$ cat config.mk
export PLATFORM = ihp-sg13g2
export DESIGN_NAME = branch_resolve_unit
export DESIGN_NICKNAME = d
export VERILOG_FILES = /design/src/rtl/branch_resolve_unit.sv
export SDC_FILE = /design/constraint.sdc
export NUM_CORES = 1
export LEC_CHECK = 0
export BUFFER_PORTS_ARGS = -buffer_cell sg13g2_buf_1
export CAP_MARGIN = 20
export CORE_AREA = 24 24 233 257
export CTS_BUF_LIST = sg13g2_buf_16
export DETAILED_ROUTE_END_ITERATION = 12
export DIE_AREA = 0 0 257 281
export PLACE_DENSITY_LB_ADDON = 0.1
export SLEW_MARGIN = 40
export SYNTH_ARGS = -nofsm -noshare
export SYNTH_HDL_FRONTEND = slang
export SYNTH_SLANG_ARGS = --single-unit
$ cat constraint.sdc
create_clock -name i_clk -period 1.8 [get_ports i_clk]
set_input_delay 0.09 -clock i_clk [delete_from_list [all_inputs] [get_ports i_clk]]
set_output_delay 0.09 -clock i_clk [all_outputs]
set_load 0.03 [all_outputs]
$ cat src/rtl/branch_resolve_unit.sv
// rtl/branch_resolve_unit.sv - EX-stage branch resolution: flush/redirect, predictor update, perf counters
// Carries prediction metadata IF->ID->EX and checks it against the real outcome in EX.
module branch_resolve_unit #(
   parameter int PATTERN_W = 8,
   parameter int CNT_W     = 32
) (
   input  logic                 i_clk,
   input  logic                 i_rst_n,
   input  logic                 i_stall,
   input  logic                 i_IF_valid,
   input  logic                 i_IF_pred_taken,
   input  logic [31:0]          i_IF_pred_pc,
   input  logic [PATTERN_W-1:0] i_IF_pattern,
   input  logic [31:0]          i_EX_pc,
   input  logic [31:0]          i_EX_pc_four,
   input  logic [31:0]          i_EX_inst,
   input  logic [31:0]          i_alu_data,
   input  logic                 i_brc_taken,
   output logic                 o_flush,
   output logic [31:0]          o_redirect_pc,
   output logic                 o_upd_valid,
   output logic [31:0]          o_upd_pc,
   output logic                 o_upd_taken,
   output logic [31:0]          o_upd_target,
   output logic [PATTERN_W-1:0] o_upd_pattern,
   output logic [CNT_W-1:0]     o_brc_count,
   output logic [CNT_W-1:0]     o_miss_count
);

   localparam logic [4:0]       OP_BRANCH = 5'b11000;
   localparam logic [4:0]       OP_JAL    = 5'b11011;
   localparam logic [4:0]       OP_JALR   = 5'b11001;
   localparam logic [CNT_W-1:0] LP_ONE    = {{(CNT_W-1){1'b0}}, 1'b1};
   localparam logic [CNT_W-1:0] LP_MAX    = {CNT_W{1'b1}};

   logic                 r_id_valid;
   logic                 r_id_pred_taken;
   logic [31:0]          r_id_pred_pc;
   logic [PATTERN_W-1:0] r_id_pattern;
   logic                 r_ex_valid;
   logic                 r_ex_pred_taken;
   logic [31:0]          r_ex_pred_pc;
   logic [PATTERN_W-1:0] r_ex_pattern;
   logic                 r_ex_done;

   logic                 r_upd_valid;
   logic [31:0]          r_upd_pc;
   logic                 r_upd_taken;
   logic [31:0]          r_upd_target;
   logic [PATTERN_W-1:0] r_upd_pattern;
   logic [CNT_W-1:0]     r_brc_count;
   logic [CNT_W-1:0]     r_miss_count;

   logic [4:0]  w_op;
   logic        w_is_b;
   logic        w_is_jal;
   logic        w_is_jalr;
   logic        w_is_ctrl;
   logic        w_taken;
   logic [31:0] w_target;
   logic [31:0] w_actual_next;
   logic        w_live;
   logic        w_mispredict;
   logic        w_flush;
   logic        w_resolve;
   logic        w_unused;

   assign w_op      = i_EX_inst[6:2];
   assign w_is_b    = (w_op == OP_BRANCH);
   assign w_is_jal  = (w_op == OP_JAL);
   assign w_is_jalr = (w_op == OP_JALR);
   assign w_is_ctrl = w_is_b | w_is_jal | w_is_jalr;

   assign w_taken       = w_is_jal | w_is_jalr | (w_is_b & i_brc_taken);
   assign w_target      = w_is_jalr ? {i_alu_data[31:1], 1'b0} : i_alu_data;
   assign w_actual_next = w_taken ? w_target : i_EX_pc_four;

   // r_ex_done blocks a stalled EX op from resolving (and counting) again
   assign w_live       = r_ex_valid & ~r_ex_done;
   assign w_mispredict = w_is_ctrl ? (w_actual_next != r_ex_pred_pc)
                                   : (r_ex_pred_pc != i_EX_pc_four);
   assign w_flush      = w_live & w_mispredict;
   assign w_resolve    = w_live & w_is_ctrl;

   assign o_flush       = w_flush;
   assign o_redirect_pc = r_ex_valid ? w_actual_next : 32'd0;

   assign w_unused = ^{i_EX_inst[31:7], i_EX_inst[1:0], i_EX_pc_four[1:0], r_ex_pred_taken};

   always_ff @(posedge i_clk or negedge i_rst_n) begin
      if (!i_rst_n) begin
         r_id_valid      <= 1'b0;
         r_id_pred_taken <= 1'b0;
         r_id_pred_pc    <= '0;
         r_id_pattern    <= '0;
         r_ex_valid      <= 1'b0;
         r_ex_pred_taken <= 1'b0;
         r_ex_pred_pc    <= '0;
         r_ex_pattern    <= '0;
         r_ex_done       <= 1'b0;
      end else if (w_flush) begin
         r_id_valid <= 1'b0;
         r_ex_valid <= 1'b0;
         r_ex_done  <= 1'b0;
      end else if (!i_stall) begin
         r_ex_valid      <= r_id_valid;
         r_ex_pred_taken <= r_id_pred_taken;
         r_ex_pred_pc    <= r_id_pred_pc;
         r_ex_pattern    <= r_id_pattern;
         r_ex_done       <= 1'b0;
         r_id_valid      <= i_IF_valid;
         r_id_pred_taken <= i_IF_pred_taken;
         r_id_pred_pc    <= i_IF_pred_pc;
         r_id_pattern    <= i_IF_pattern;
      end else if (r_ex_valid) begin
         r_ex_done <= 1'b1;
      end
   end

   always_ff @(posedge i_clk or negedge i_rst_n) begin
      if (!i_rst_n) begin
         r_upd_valid   <= 1'b0;
         r_upd_pc      <= '0;
         r_upd_taken   <= 1'b0;
         r_upd_target  <= '0;
         r_upd_pattern <= '0;
      end else begin
         r_upd_valid <= w_resolve;
         if (w_resolve) begin
            r_upd_pc      <= i_EX_pc;
            r_upd_taken   <= w_taken;
            r_upd_target  <= w_target;
            r_upd_pattern <= r_ex_pattern;
         end
      end
   end

   always_ff @(posedge i_clk or negedge i_rst_n) begin
      if (!i_rst_n) begin
         r_brc_count  <= '0;
         r_miss_count <= '0;
      end else begin
         if (w_resolve && (r_brc_count != LP_MAX)) begin
            r_brc_count <= r_brc_count + LP_ONE;
         end
         if (w_flush && (r_miss_count != LP_MAX)) begin
            r_miss_count <= r_miss_count + LP_ONE;
         end
      end
   end

   assign o_upd_valid   = r_upd_valid;
   assign o_upd_pc      = r_upd_pc;
   assign o_upd_taken   = r_upd_taken;
   assign o_upd_target  = r_upd_target;
   assign o_upd_pattern = r_upd_pattern;
   assign o_brc_count   = r_brc_count;
   assign o_miss_count  = r_miss_count;

endmodule
# After elaboration in Yosys (flattened, before gate mapping)
# Index checks and enable logic that the tools add are counted.
op_classes:
  add_sub_neg: 2
  mux: 11
  n_eq_ne: 9
  bitwise: 11
  reduce_logical: 3
op_table:
  columns: ["cell", "count"]
  rows:
  - ["$add A32 B1 Y32 const B", 2]
  - ["$mux W32", 2]
  - ["$ne A32 B32 Y1", 2]
  - ["$ne A32 B32 Y1 const B", 2]
  - ["$eq A5 B5 Y1 const B", 3]
  - ["$mux W1", 9]
  - ["$and A1 B1 Y1", 4]
  - ["$or A1 B1 Y1", 4]
  - ["$ne A3 B1 Y1 const B", 1]
  - ["$not A1 Y1", 3]
  - ["$logic_and A1 B1 Y1", 2]
  - ["$ne A2 B1 Y1 const B", 1]
  - ["$reduce_and A2 Y1", 1]
totals:
  inputBits: 174
  word_cells: 50
  register_bits: 221
  output_inout_bits: 171

# Depth between registers and ports, before layout
# Gate-level depths: netlist (run 1).
logic_depth:
  word_depth: 9
  depth_mapped: 15
  ltp_nobuf: 9

# Least setup slack after synthesis (run 1)
# No wires, ideal clock.
synth_timing:
  path_type: "input-to-reg"
  start: "input port i_EX_inst[4]"
  end: "register r_ex_pred_pc[19]"
  cell_stages: 14
  setup_slack_ns: 0.019
  t_arrival_ns: 1.659
  setup_time_ns: 0.122
  t_required_ns: 1.678
  path_buffers: 5
  path_cell_list: "nand3b_1 > buf_4 > a21oi_2 > buf_8 > mux2_1 > a221oi_1 > nand3_1 > nor3_2 > nand4_1 > buf_2 > a21oi_2 > buf_16 > buf_16 > mux2_1"
synth_between:
  elab_chain_cells: 9
  elab_cells_between_ends: 15
  cone_classes: "eq/ne (4); mux (3); bitwise (7); reduce/logical (1)"
synth_lines:
  columns: ["element", "line_no", "source"]
  rows:
  - ["from (decl)", "16", "input logic [31:0] i_EX_inst,"]
  - ["$eq A5 B5 Y1, on equally long branches", "70, 69, 71", null]
  - ["$or A1 B1 Y1 or $and A1 B1 Y1 (tied branches)", "74", "assign w_taken = w_is_jal | w_is_jalr | (w_is_b & i_brc_taken);"]
  - ["$or A1 B1 Y1", "74", null]
  - ["$mux W32", "76", "assign w_actual_next = w_taken ? w_target : i_EX_pc_four;"]
  - ["$ne A32 B32 Y1", "80", "assign w_mispredict = w_is_ctrl ? (w_actual_next != r_ex_pred_pc)"]
  - ["$mux W1 *", "80", null]
  - ["$and A1 B1 Y1 *", "82", "assign w_flush = w_live & w_mispredict;"]
  - ["$not A1 Y1 (no line) *", null, null]
  - ["$reduce_and A2 Y1 (no line) *", null, null]
  - ["to (signal assigned)", "108", "r_ex_pred_pc <= r_id_pred_pc;"]
  - ["to (decl)", "42", "logic [31:0] r_ex_pred_pc;"]
# Mark *: on every way between the ends. The rest lies on a longest branch, timed or not.
# A chain may end at the register's enable or synchronous reset.

# Final worst setup path (run 1)
layout_timing:
  start: "input port i_EX_inst[4]"
  end: "output port o_flush"
layout_between:
  elab_chain_cells: 7
  elab_cells_between_ends: 13
  cone_classes: "eq/ne (4); mux (3); bitwise (6)"
layout_lines:
  columns: ["element", "line_no", "source"]
  rows:
  - ["$eq A5 B5 Y1, on equally long branches", "70, 69, 71", null]
  - ["$or A1 B1 Y1 or $and A1 B1 Y1 (tied branches)", "74", null]
  - ["$or A1 B1 Y1", "74", null]
  - ["$mux W32", "76", null]
  - ["$ne A32 B32 Y1", "80", null]
  - ["$mux W1 *", "80", null]
  - ["$and A1 B1 Y1 *", "82", null]
  - ["to (decl)", "19", "output logic o_flush,"]
# Marks and branches as above.

==> results.tsv, run 1 <==
metric	value	unit
yosysTopAreaCell	dfrbpq_1	
grt_usage	8.42	%
drv_fanout	0	
synth.area.top_cells	dfrbpq_1 (57%), mux2_1 (15%), xnor2_1 (4.1%), nand2_1 (2.7%), buf_16 (2.2%)	
setup.worst_path.start	i_EX_inst[4]	
place_area	0.0221	sq mm
fin_crit_sh	102	%
p_leak	1600	nW
cp.required	1.71	ns
grt_pass1_wl	68100	microns
status	complete, but fails checks	
cts_buffer_depth	3	
start_util	40.0	%
cp-end-kind	output pin	
hold_class	primary input to flop	
nets	1553	
area_growth	29.1	%
p_total	15.6	mW
insertion_delay	0.25	ns
grt_start_max_net_pins	9	
ff2ff_path_depth	11	
failed_checks	setup timing	
drtAntennaViolNets	0	
timing.rr.end	r_ex_pred_pc[6]	
clock-sinks	221	
report.final.slew_viol_count	0	
core-area	0.0474	sq mm
crit_type	primary input to output pin	
num_vias	8064	
n_antenna_cell	0	
clk_pin_slew_worst_paths	0.02	ns
htree_levels	2	
power_density	637	mW/mm^2
postSynthAreaPerCell	21.7	sq um
cts_tree	built	
worstPathArrival	1.74	ns
worstMarginPinSlew	0.310	ns
worst_slack	-0.0345	ns
dpl.hpwl	39500	microns
grt-ovfl-total	0	
drive_above_1_share	8.42	%
die_h	281	microns
setup_viol	79	
netlist_area	0.0190	sq mm
max_freq	545	MHz
final.setup_skew	0.00791	ns
rr_startpoint	r_ex_pred_pc[9]	
syn_nets	1050	
maxCapViolations	0	
synth_top_area_share	57.1	%
ys_ff_latch	221	
netlist_instances	876	
min_to	r_id_pred_pc[18]	
regToRegSetupSlack	-0.01	ns
synthDistinctLibCells	34	
dieArea	0.0722	sq mm
holdWs	0.0315	ns
clock-root-buffer	buf_16	
yosysSeqAreaShare	57.1	%
finalWeightedCongestion	0.619	
synth_mux_area_share	15.3	%
n_tap_cell	0	
worstPathMaxFanout	5	
hold_path_startpoint	i_IF_pred_pc[18]	
min_period	1.83	ns
wl	47700	microns
holdPathStages	2	
port_buffers	316	
grt_pass1_vias	8662	
rsz0062_at_grt	true	
antenna_found_initial	1	
rows	60	
drc	0	
vias_per_cell	5.85	
synth_compound_area_share	4.10	%
yosysWarnings	1	
final_cell_area	0.0245	sq mm
fp.dieW	257	microns
synth_ff_type	dfrbpq_1	
fill_cells	2636	
synth_simple_gate_area_share	12.4	%
worst_setup_path_start_kind	primary input	
routedWlPerCell	34.6	microns
hold_violations	0	
io_pins	345	
dr.pass1.iters	5	
drt_iter0_markers	369	
peakVddDrop	8.88	mV
slew_headroom	87.6	%
synth_xor_area_share	5.89	%
cts_buffers	33	
synth_comb_area_leader	multiplexers	
-- cell usage in the layout, fill, tap and decap left out, drive strengths merged, types with 12 or more instances in the layout --
cell         instances
buf                525
dfrbpq             221
mux2               160
nand2               71
xnor2               53
inv                 45
nand4               33
nand3               30
a21oi               28
and2                26
nor2                25
xor2                24
nand2b              23
o21ai               22
dlygate4sd3         19
a22oi               13
nor3                12
-- registers in the layout, indices dropped and copies added, names as in the netlist --
register,cells
r_ex_done,1
o_upd_target,32
r_id_pred_pc,32
o_miss_count,32
o_upd_pc,32
r_ex_pred_pc,32
r_id_pattern,8
r_ex_pattern,8
r_ex_valid,1
r_id_valid,1
o_upd_taken,1
o_upd_valid,1
o_brc_count,32
o_upd_pattern,8
-- report_power, final --
part           internal [mW]  switching [mW]
Clock                   2.67            1.42
Combinational           1.28            1.66
Sequential              8.13           0.435
-- worst max-delay path, stage by stage --
cell	delay (ns)
buf_1	0.05
nand3b_1	0.10
buf_4	0.10
a21oi_2	0.08
buf_8	0.11
buf_1	0.09
mux2_1	0.17
a221oi_1	0.16
nand4_1	0.15
nor2_2	0.12
buf_1	0.09
and4_2	0.20
buf_8	0.09
nor2_2	0.05
buf_8	0.09
-- per-stage QoR --
stage                     setup WS, ns  setup TNS (ns)  util, %  std cells
after floorplan                 0.0192               0        -        876
after global placement          -0.424          -42.25     46.8       1312
after detailed placement        -0.470          -46.33     46.8       1312
after CTS                      -0.0970           -6.10     50.8       1363
after global routing            -0.147          -11.22     51.7       1378
final                          -0.0345           -1.41     51.7       1378
-- repair_timing --
action                     in CTS  in global routing
hold buffers                   16                  3
resized for setup              14                 38
setup buffers                   1                 12
setup endpoints to repair     100                119
pin swaps                       7                 16
hold endpoints to repair       16                  3
-- worst max-delay path by stage --
stage / depth (start not counted) / end / slack (ns)
floorplan: 14 / r_ex_pred_pc[19] / 0.02
global placement: 14 / r_id_pattern[5] / -0.42
detailed placement: 14 / r_id_pattern[3] / -0.47
CTS: 14 / r_id_pred_pc[26] / -0.1
global route: 15 / o_flush / -0.15
finish: 15 / o_flush / -0.03
-- kinds of logic after synthesis --
group | after synthesis
AND/OR/NAND/NOR | 256
flip-flops | 221
multiplexers | 160
buffers and inverters | 87
XOR/XNOR | 77
AO/OA/AOI/OAI | 75
-- synth_stat cells (all sizes together) (8+ instances only) --
cell    instances
xnor2          53
a221oi          8
nor4           11
o21ai          22
nor2           25
a21oi          28
dfrbpq        221
and2           26
a22oi          13
nand2          71
nand3          30
inv            44
mux2          160
nand4          33
and4            8
nand2b         23
xor2           24
buf            43
nor3           12
-- routing by layer --
metal	up-vias	routed length [microns]	GRT usage, %
Metal2	3717	23800	19.4
Metal5	-	22	0
Metal3	108	23000	14.6
Metal4	2	785	0.0708
Metal1	4237	-	-
-- cell type report --
cell class	instances	area [sq um]	area share, %
inverters	44	241	0.985
clock buffers	33	1500	6.11
flip-flops and latches	221	10800	44.2
clock inverters	1	10.9	0.0445
multi-input cells	568	7210	29.4
repair buffers	511	4700	19.2
Note: power is estimated with default switching activity, not from simulation.
==> run 2: changes to the inputs <==
--- a/config.mk
+++ b/config.mk
@@ -12,6 +12,7 @@
 export DETAILED_ROUTE_END_ITERATION = 12
 export DIE_AREA = 0 0 257 281
 export PLACE_DENSITY_LB_ADDON = 0.1
+export RECOVER_POWER = 50
 export SLEW_MARGIN = 40
 export SYNTH_ARGS = -nofsm -noshare
 export SYNTH_HDL_FRONTEND = slang
==> constraint.sdc (replaced) <==
create_clock -name i_clk -period 1.8 [get_ports i_clk]
set_input_delay 0.27 -clock i_clk [delete_from_list [all_inputs] [get_ports i_clk]]
set_output_delay 0.27 -clock i_clk [all_outputs]
set_load 0.03 [all_outputs]
==> run 2 against run 1 <==
Against the previous run:
- the run still ends with setup timing unresolved
- hold slack improved by 0.18 ns
- combinational power about the same
- clock skew decreased by 0.0016 ns
- sequential power about the same
- global-route usage about the same
- via count decreased by 2.3%
- first-iteration DRC count decreased by 24%
- die area unchanged
- worst setup slack got worse by 0.25 ns
- critical path depth unchanged
==> results.tsv, run 2 (synthesis gave the netlist of run 1 again) <==
metric	value	unit	change
drv_fanout	0		unchanged
drt_iter0_markers	281		-24%
final_common_cell	buf_1		
clock-sinks	221		unchanged
min_to	r_id_pred_pc[9]		
vias_per_cell	5.65		-3.4%
grt_usage	8.38	%	-0.041 points
maxCapViolations	0		unchanged
p_total	15.6	mW	about the same
io_pins	345		unchanged
ff2ff_path_depth	12		+1
clock-root-buffer	buf_16		
nets	1568		+0.97%
antenna_found_initial	2		+1
max_freq	481	MHz	-12%
cts_buffers	33		unchanged
postCtsHoldBufs	0		-16
hold_class	primary input to flop		
critPathBufInv	6		-1
p_leak	1600	nW	-0.20%
crit_family	simple AND/OR/NAND/NOR gates		
critPathMaxStageDelay	0.20	ns	about the same
cts_buffer_depth	3		unchanged
worstMarginPinSlew	0.282	ns	-0.0281 ns
slowest_stage	nand4_1		
regToRegSetupSlack	-0.11	ns	-0.10 ns
dp_slack	-0.613	ns	-0.143 ns
worstPathMaxFanout	8		+3
setup_viol	113		+43%
htree_levels	2		unchanged
num_vias	7877		-2.3%
final_cell_area	0.0246	sq mm	+0.25%
grt_pass1_vias	8639		-0.27%
rsz0062_at_grt	true		
cp_num_cells	15		unchanged
die_h	281	microns	unchanged
fp.dieW	257	microns	unchanged
dr.pass1.iters	4		-1
crit_type	primary input to flop		
grt_start_max_net_pins	9		unchanged
cp-end-kind	flop		
place_area	0.0225	sq mm	+1.6%
cp_cell_sequence	buf_1 > nand3b_1 > a21oi_2 > buf_8 > buf_2 > mux2_1 > a221oi_1 > nand4_1 > nor2_2 > nand4_1 > a21oi_2 > buf_8 > buf_16 > buf_16 > mux2_1		
rr_startpoint	r_ex_pred_pc[9]		
peakVddDrop	8.90	mV	+0.30%
min_period	2.08	ns	+0.246 ns
holdPathStages	2		unchanged
drc	0		unchanged
grt_pass1_wl	67700	microns	-0.58%
status	complete, but fails checks		
worst_setup_path_start_kind	primary input		
clk_pin_slew_worst_paths	0.02	ns	about the same
start_util	40.0	%	unchanged
insertion_delay	0.25	ns	about the same
worst_slack	-0.280	ns	-0.246 ns
wl	46800	microns	-1.9%
dieArea	0.0722	sq mm	unchanged
final.setup_skew	0.00634	ns	-0.00156 ns
drive_above_1_share	7.90	%	-0.52 points
power_density	635	mW/mm^2	-0.29%
report.final.slew_viol_count	0		unchanged
core-area	0.0474	sq mm	unchanged
finalWeightedCongestion	0.615		-0.52%
n_tap_cell	0		unchanged
dpl.hpwl	39100	microns	-1.0%
fin_crit_sh	116	%	+14 points
hold_path_startpoint	i_IF_pred_pc[9]		
port_buffers	316		unchanged
area_growth	29.4	%	
slew_headroom	88.7	%	+1.1 points
worstPathArrival	2.20	ns	+0.46 ns
rows	60		unchanged
grt-ovfl-total	0		unchanged
layout_common_cells	buf_1 (467), dfrbpq_1 (221), mux2_1 (160)		
fill_cells	2630		-0.23%
failed_checks	setup timing		
cp.required	1.92	ns	+0.21 ns
routedWlPerCell	33.5	microns	-3.0%
timing.rr.end	r_id_pred_pc[30]		
hold_violations	0		unchanged
cts_tree	built		
drtAntennaViolNets	0		unchanged
[run 2: changes by cell type in the layout (fill, tap and decap cells not counted), sizes merged]
cell and delta:
antennanp +1, dlygate4sd3 -19, buf +34
[run 2: power by group]
group / switching, mW / total (mW) / internal (mW)
sequential: 0.440 / 8.57 / 8.13
combinational: 1.65 / 2.94 / 1.29
clock: 1.41 / 4.09 / 2.67
total: 3.50 / 15.6 / 12.1
[run 2: stage by stage]
step	hold WS [ns]	instances	setup TNS, ns	utilization (%)
2_1_floorplan	0.279	876	-8.16	-
3_3_place_gp	0.271	1340	-57.33	47.5
3_5_place_dp	0.276	1340	-61.66	47.5
4_1_cts	0.175	1389	-26.97	51.8
5_1_grt	0.182	1394	-38.05	51.8
6_report	0.211	1394	-23.59	51.8
[run 2: worst reg2reg max path, stage by stage (launching register included)]
cell and delay [ns]:
dfrbpq_1 0.20, xor2_1 0.12, a221oi_1 0.13, o21ai_1 0.08, a221oi_1 0.18, nand4_1 0.20
nor2_2 0.11, nand4_1 0.18, a21oi_2 0.11, buf_8 0.13, buf_16 0.10, buf_16 0.08
mux2_1 0.16
[run 2: timing repair]
action | 4_1_cts | 5_1_grt
pin swaps | 14 | 13
gates resized for setup | 42 | 22
setup endpoints to repair | 116 | 117
setup buffers | 19 | 14
[run 2: metal layers]
metal   wire [microns]  global-route usage, %  vias to the layer above
Metal5              17                      0                        -
Metal3           22900                   14.8                       85
Metal4            1060                  0.230                        4
Metal2           22800                   18.8                     3528
Metal1               -                      -                     4260
[run 2: layout make-up]
class	instances	area, sq um	share of cell area (%)
antenna	1	5.44	0.0222
clock buffer	33	1500	6.10
clock inverter	1	10.9	0.0443
inverter	44	240	0.976
multi-input combinational	568	7180	29.2
sequential	221	10800	44.1
timing repair buffer	526	4800	19.5
[run 2: worst max path at each step]
stage                      start                to  slack [ns]
global placement    i_EX_inst[4]  r_ex_pred_pc[23]       -0.56
finish              i_EX_inst[4]  r_id_pred_pc[30]       -0.28
floorplan           i_EX_inst[4]  r_ex_pred_pc[19]       -0.10
CTS                 i_EX_inst[4]           o_flush       -0.32
global route        i_EX_inst[4]           o_flush       -0.43
detailed placement  i_EX_inst[4]   r_id_pred_pc[2]       -0.61
==> run 3: changes to the inputs <==
--- a/config.mk
+++ b/config.mk
@@ -7,10 +7,10 @@
 export LEC_CHECK = 0
 export BUFFER_PORTS_ARGS = -buffer_cell sg13g2_buf_1
 export CAP_MARGIN = 20
-export CORE_AREA = 24 24 233 257
+export CORE_AREA = 20 20 229 253
 export CTS_BUF_LIST = sg13g2_buf_16
 export DETAILED_ROUTE_END_ITERATION = 12
-export DIE_AREA = 0 0 257 281
+export DIE_AREA = 0 0 249 273
 export PLACE_DENSITY_LB_ADDON = 0.1
 export RECOVER_POWER = 50
 export SLEW_MARGIN = 40
==> run 3 against run 2 <==
Against the previous run:
- total power up 0.49%
- critical endpoint is now o_flush
- clock-buffer cell count unchanged
- global-route usage rose by 0.43 points
- largest power group unchanged
- via count grew 4.1%
- the flow still finishes with violations (setup timing)
- final cell count rose by 1.9%
- first-iteration DRC count grew 49%
- clock skew up 0.0013 ns
==> results.tsv, run 3 (synthesis gave the netlist of run 1 again) <==
metric	value	unit	change
status	complete, but fails checks		
failed_checks	setup timing		
fp.dieW	249	microns	-3.1%
worst_slack	-0.320	ns	-0.0398 ns
hold_class	primary input to asynchronous set/reset pin		
cp.required	1.53	ns	-0.39 ns
wl	46400	microns	-0.78%
die_h	273	microns	-2.8%
worstPathMaxFanout	4		-4
slowest_stage	a221oi_1		
critPathCapture	o_flush		
antenna_found_initial	1		-1
nets	1594		+1.7%
combPwrFrac	19.2	%	+0.4 points
p_total	15.7	mW	+0.49%
finalWeightedCongestion	0.574		-6.8%
min_period	2.12	ns	+0.0398 ns
vias_per_cell	5.77		+2.1%
final.setup_skew	0.00767	ns	+0.00133 ns
crit_type	primary input to output pin		
dr_wl_metal4	1220	microns	+15%
p_int	12.1	mW	+0.40%
maxCapViolations	0		unchanged
num_vias	8199		+4.1%
power_density	630	mW/mm^2	-0.82%
layout_common_cells	buf_1 (491), dfrbpq_1 (221), mux2_1 (160)		
worst_setup_path_start_kind	primary input		
setup_viol	115		+1.8%
dpl.hpwl	38600	microns	-1.3%
dp_slack	-0.602	ns	+0.0103 ns
cts_tree	built		
report.final.slew_viol_count	0		unchanged
area_growth	31.1	%	
n_tap_cell	0		unchanged
rr_startpoint	r_ex_pred_pc[9]		
cp_num_cells	14		-1
fin_crit_sh	118	%	+2.2 points
rsz0062_at_grt	true		
clkPwrFrac	26.1	%	about the same
routedWlPerCell	32.7	microns	-2.7%
dr.pass1.iters	4		unchanged
grt_start_max_net_pins	9		unchanged
fill_cells	2608		-0.84%
worstMarginPinSlew	0.301	ns	+0.0189 ns
rows	60		unchanged
cp_cell_sequence	buf_1 > nand3b_1 > buf_1 > buf_2 > a21o_2 > buf_1 > nand4_1 > a221oi_1 > nand2_1 > nor3_2 > buf_1 > and4_2 > nor2_2 > buf_8		
core-area	0.0474	sq mm	unchanged
grt_pass1_wl	66900	microns	-1.2%
grt-ovfl-total	0		unchanged
drt_iter0_markers	419		+49%
cp-end-kind	output pin		
cts_buffers	33		unchanged
critPathBufInv	6		unchanged
cts_buffer_depth	3		unchanged
grt_pass1_vias	8716		+0.89%
worstPathArrival	1.85	ns	-0.35 ns
htree_levels	2		unchanged
regToRegSetupSlack	-0.08	ns	+0.03 ns
drv_fanout	0		unchanged
ff2ff_path_depth	12		unchanged
crit_family	simple AND/OR/NAND/NOR gates		
timing.rr.end	r_id_pattern[3]		
start_util	40.0	%	unchanged
postCtsHoldBufs	0		unchanged
slew_headroom	88.0	%	-0.75 points
dieArea	0.0680	sq mm	-5.9%
critPathMaxStageDelay	0.26	ns	+0.06 ns
max_freq	472	MHz	-1.9%
setup.worst_path.start	i_EX_inst[4]		
drt-metal2-wl	23100	microns	+1.4%
cp_common_cell	buf_1		
insertion_delay	0.25	ns	about the same
clk_pin_slew_worst_paths	0.02	ns	about the same
port_buffers	316		unchanged
io_pins	345		unchanged
peakVddDrop	11.2	mV	+26%
drc	0		unchanged
clock-root-buffer	buf_16		
grt_usage	8.81	%	+0.43 points
p_leak	1580	nW	-1.0%
drtAntennaViolNets	0		unchanged
drive_above_1_share	8.03	%	+0.14 points
clock-sinks	221		unchanged
wl_metal3	22100	microns	-3.6%
p_seq_share	54.7	%	-0.2 points
p_sw	3.53	mW	+0.78%
final_common_cell	buf_1		
sw_frac_of_total	22.5	%	+0.065 points
hold_violations	0		unchanged
-- run 3: cell count changes in the layout (fill, tap and decap cells not counted), moves of 2 or more --
cell	before	now
nor4_2	3	5
buf_1	467	491
buf_16	46	51
buf_2	16	19
buf_8	26	21
nor4_1	8	6
-- run 3: how the worst min path moves through the flow --
stage,cells after the start,slack [ns],endpoint
6_report,1,0.21,r_id_pattern[2]
5_1_grt,2,0.17,r_id_pred_pc[15]
4_1_cts,2,0.17,r_id_pattern[2]
3_5_place_dp,1,0.28,o_miss_count[12]
3_3_place_gp,2,0.27,o_upd_target[8]
2_1_floorplan,2,0.28,r_ex_done
-- run 3: layout make-up --
| type | instances | area [sq um] | share of cell area [%] |
|---|---|---|---|
| multi-input combinational | 568 | 7200 | 28.9 |
| timing repair buffer | 552 | 5090 | 20.5 |
| inverter | 44 | 240 | 0.963 |
| clock buffer | 33 | 1500 | 6.02 |
| antenna | 2 | 10.9 | 0.0438 |
| sequential | 221 | 10800 | 43.5 |
| clock inverter | 1 | 10.9 | 0.0438 |
-- run 3: through the flow --
stage / hold WS [ns] / cells / TNS [ns] / utilization, % / instance area (sq um)
global placement: 0.273 / 1365 / -57.67 / 47.7 / 22600
CTS: 0.173 / 1410 / -24.87 / 51.9 / 24600
detailed placement: 0.278 / 1365 / -61.37 / 47.7 / 22600
finish: 0.208 / 1421 / -24.67 / 52.5 / 24900
floorplan: 0.279 / 876 / -8.16 / - / 19000
global route: 0.173 / 1420 / -40.83 / 52.5 / 24900
-- run 3: layer usage --
| metal | vias up | GRT usage (%) | part of all wire [%] |
|---|---|---|---|
| Metal1 | 4327 | - | - |
| Metal2 | 3719 | 21.0 | 50 |
| Metal3 | 153 | 14.8 | 48 |
| Metal4 | 0 | 0.104 | 2.6 |
| Metal5 | - | 0 | 0 |
-- run 3: timing repair --
item / 4_1_cts / 5_1_grt
resized for setup: 43 / 28
setup endpoints to repair: 122 / 121
pin swaps: 11 / 6
setup buffers: 16 / 15
-- run 3: power groups by stage --
stage	clock (mW)	sequential, mW	combinational (mW)
finish	4.09	8.57	3.00
global route	4.33	8.68	3.23
CTS	4.14	8.59	3.01
detailed placement	0	8.63	2.90
global placement	0	8.62	2.91
floorplan	0	9.14	1.22
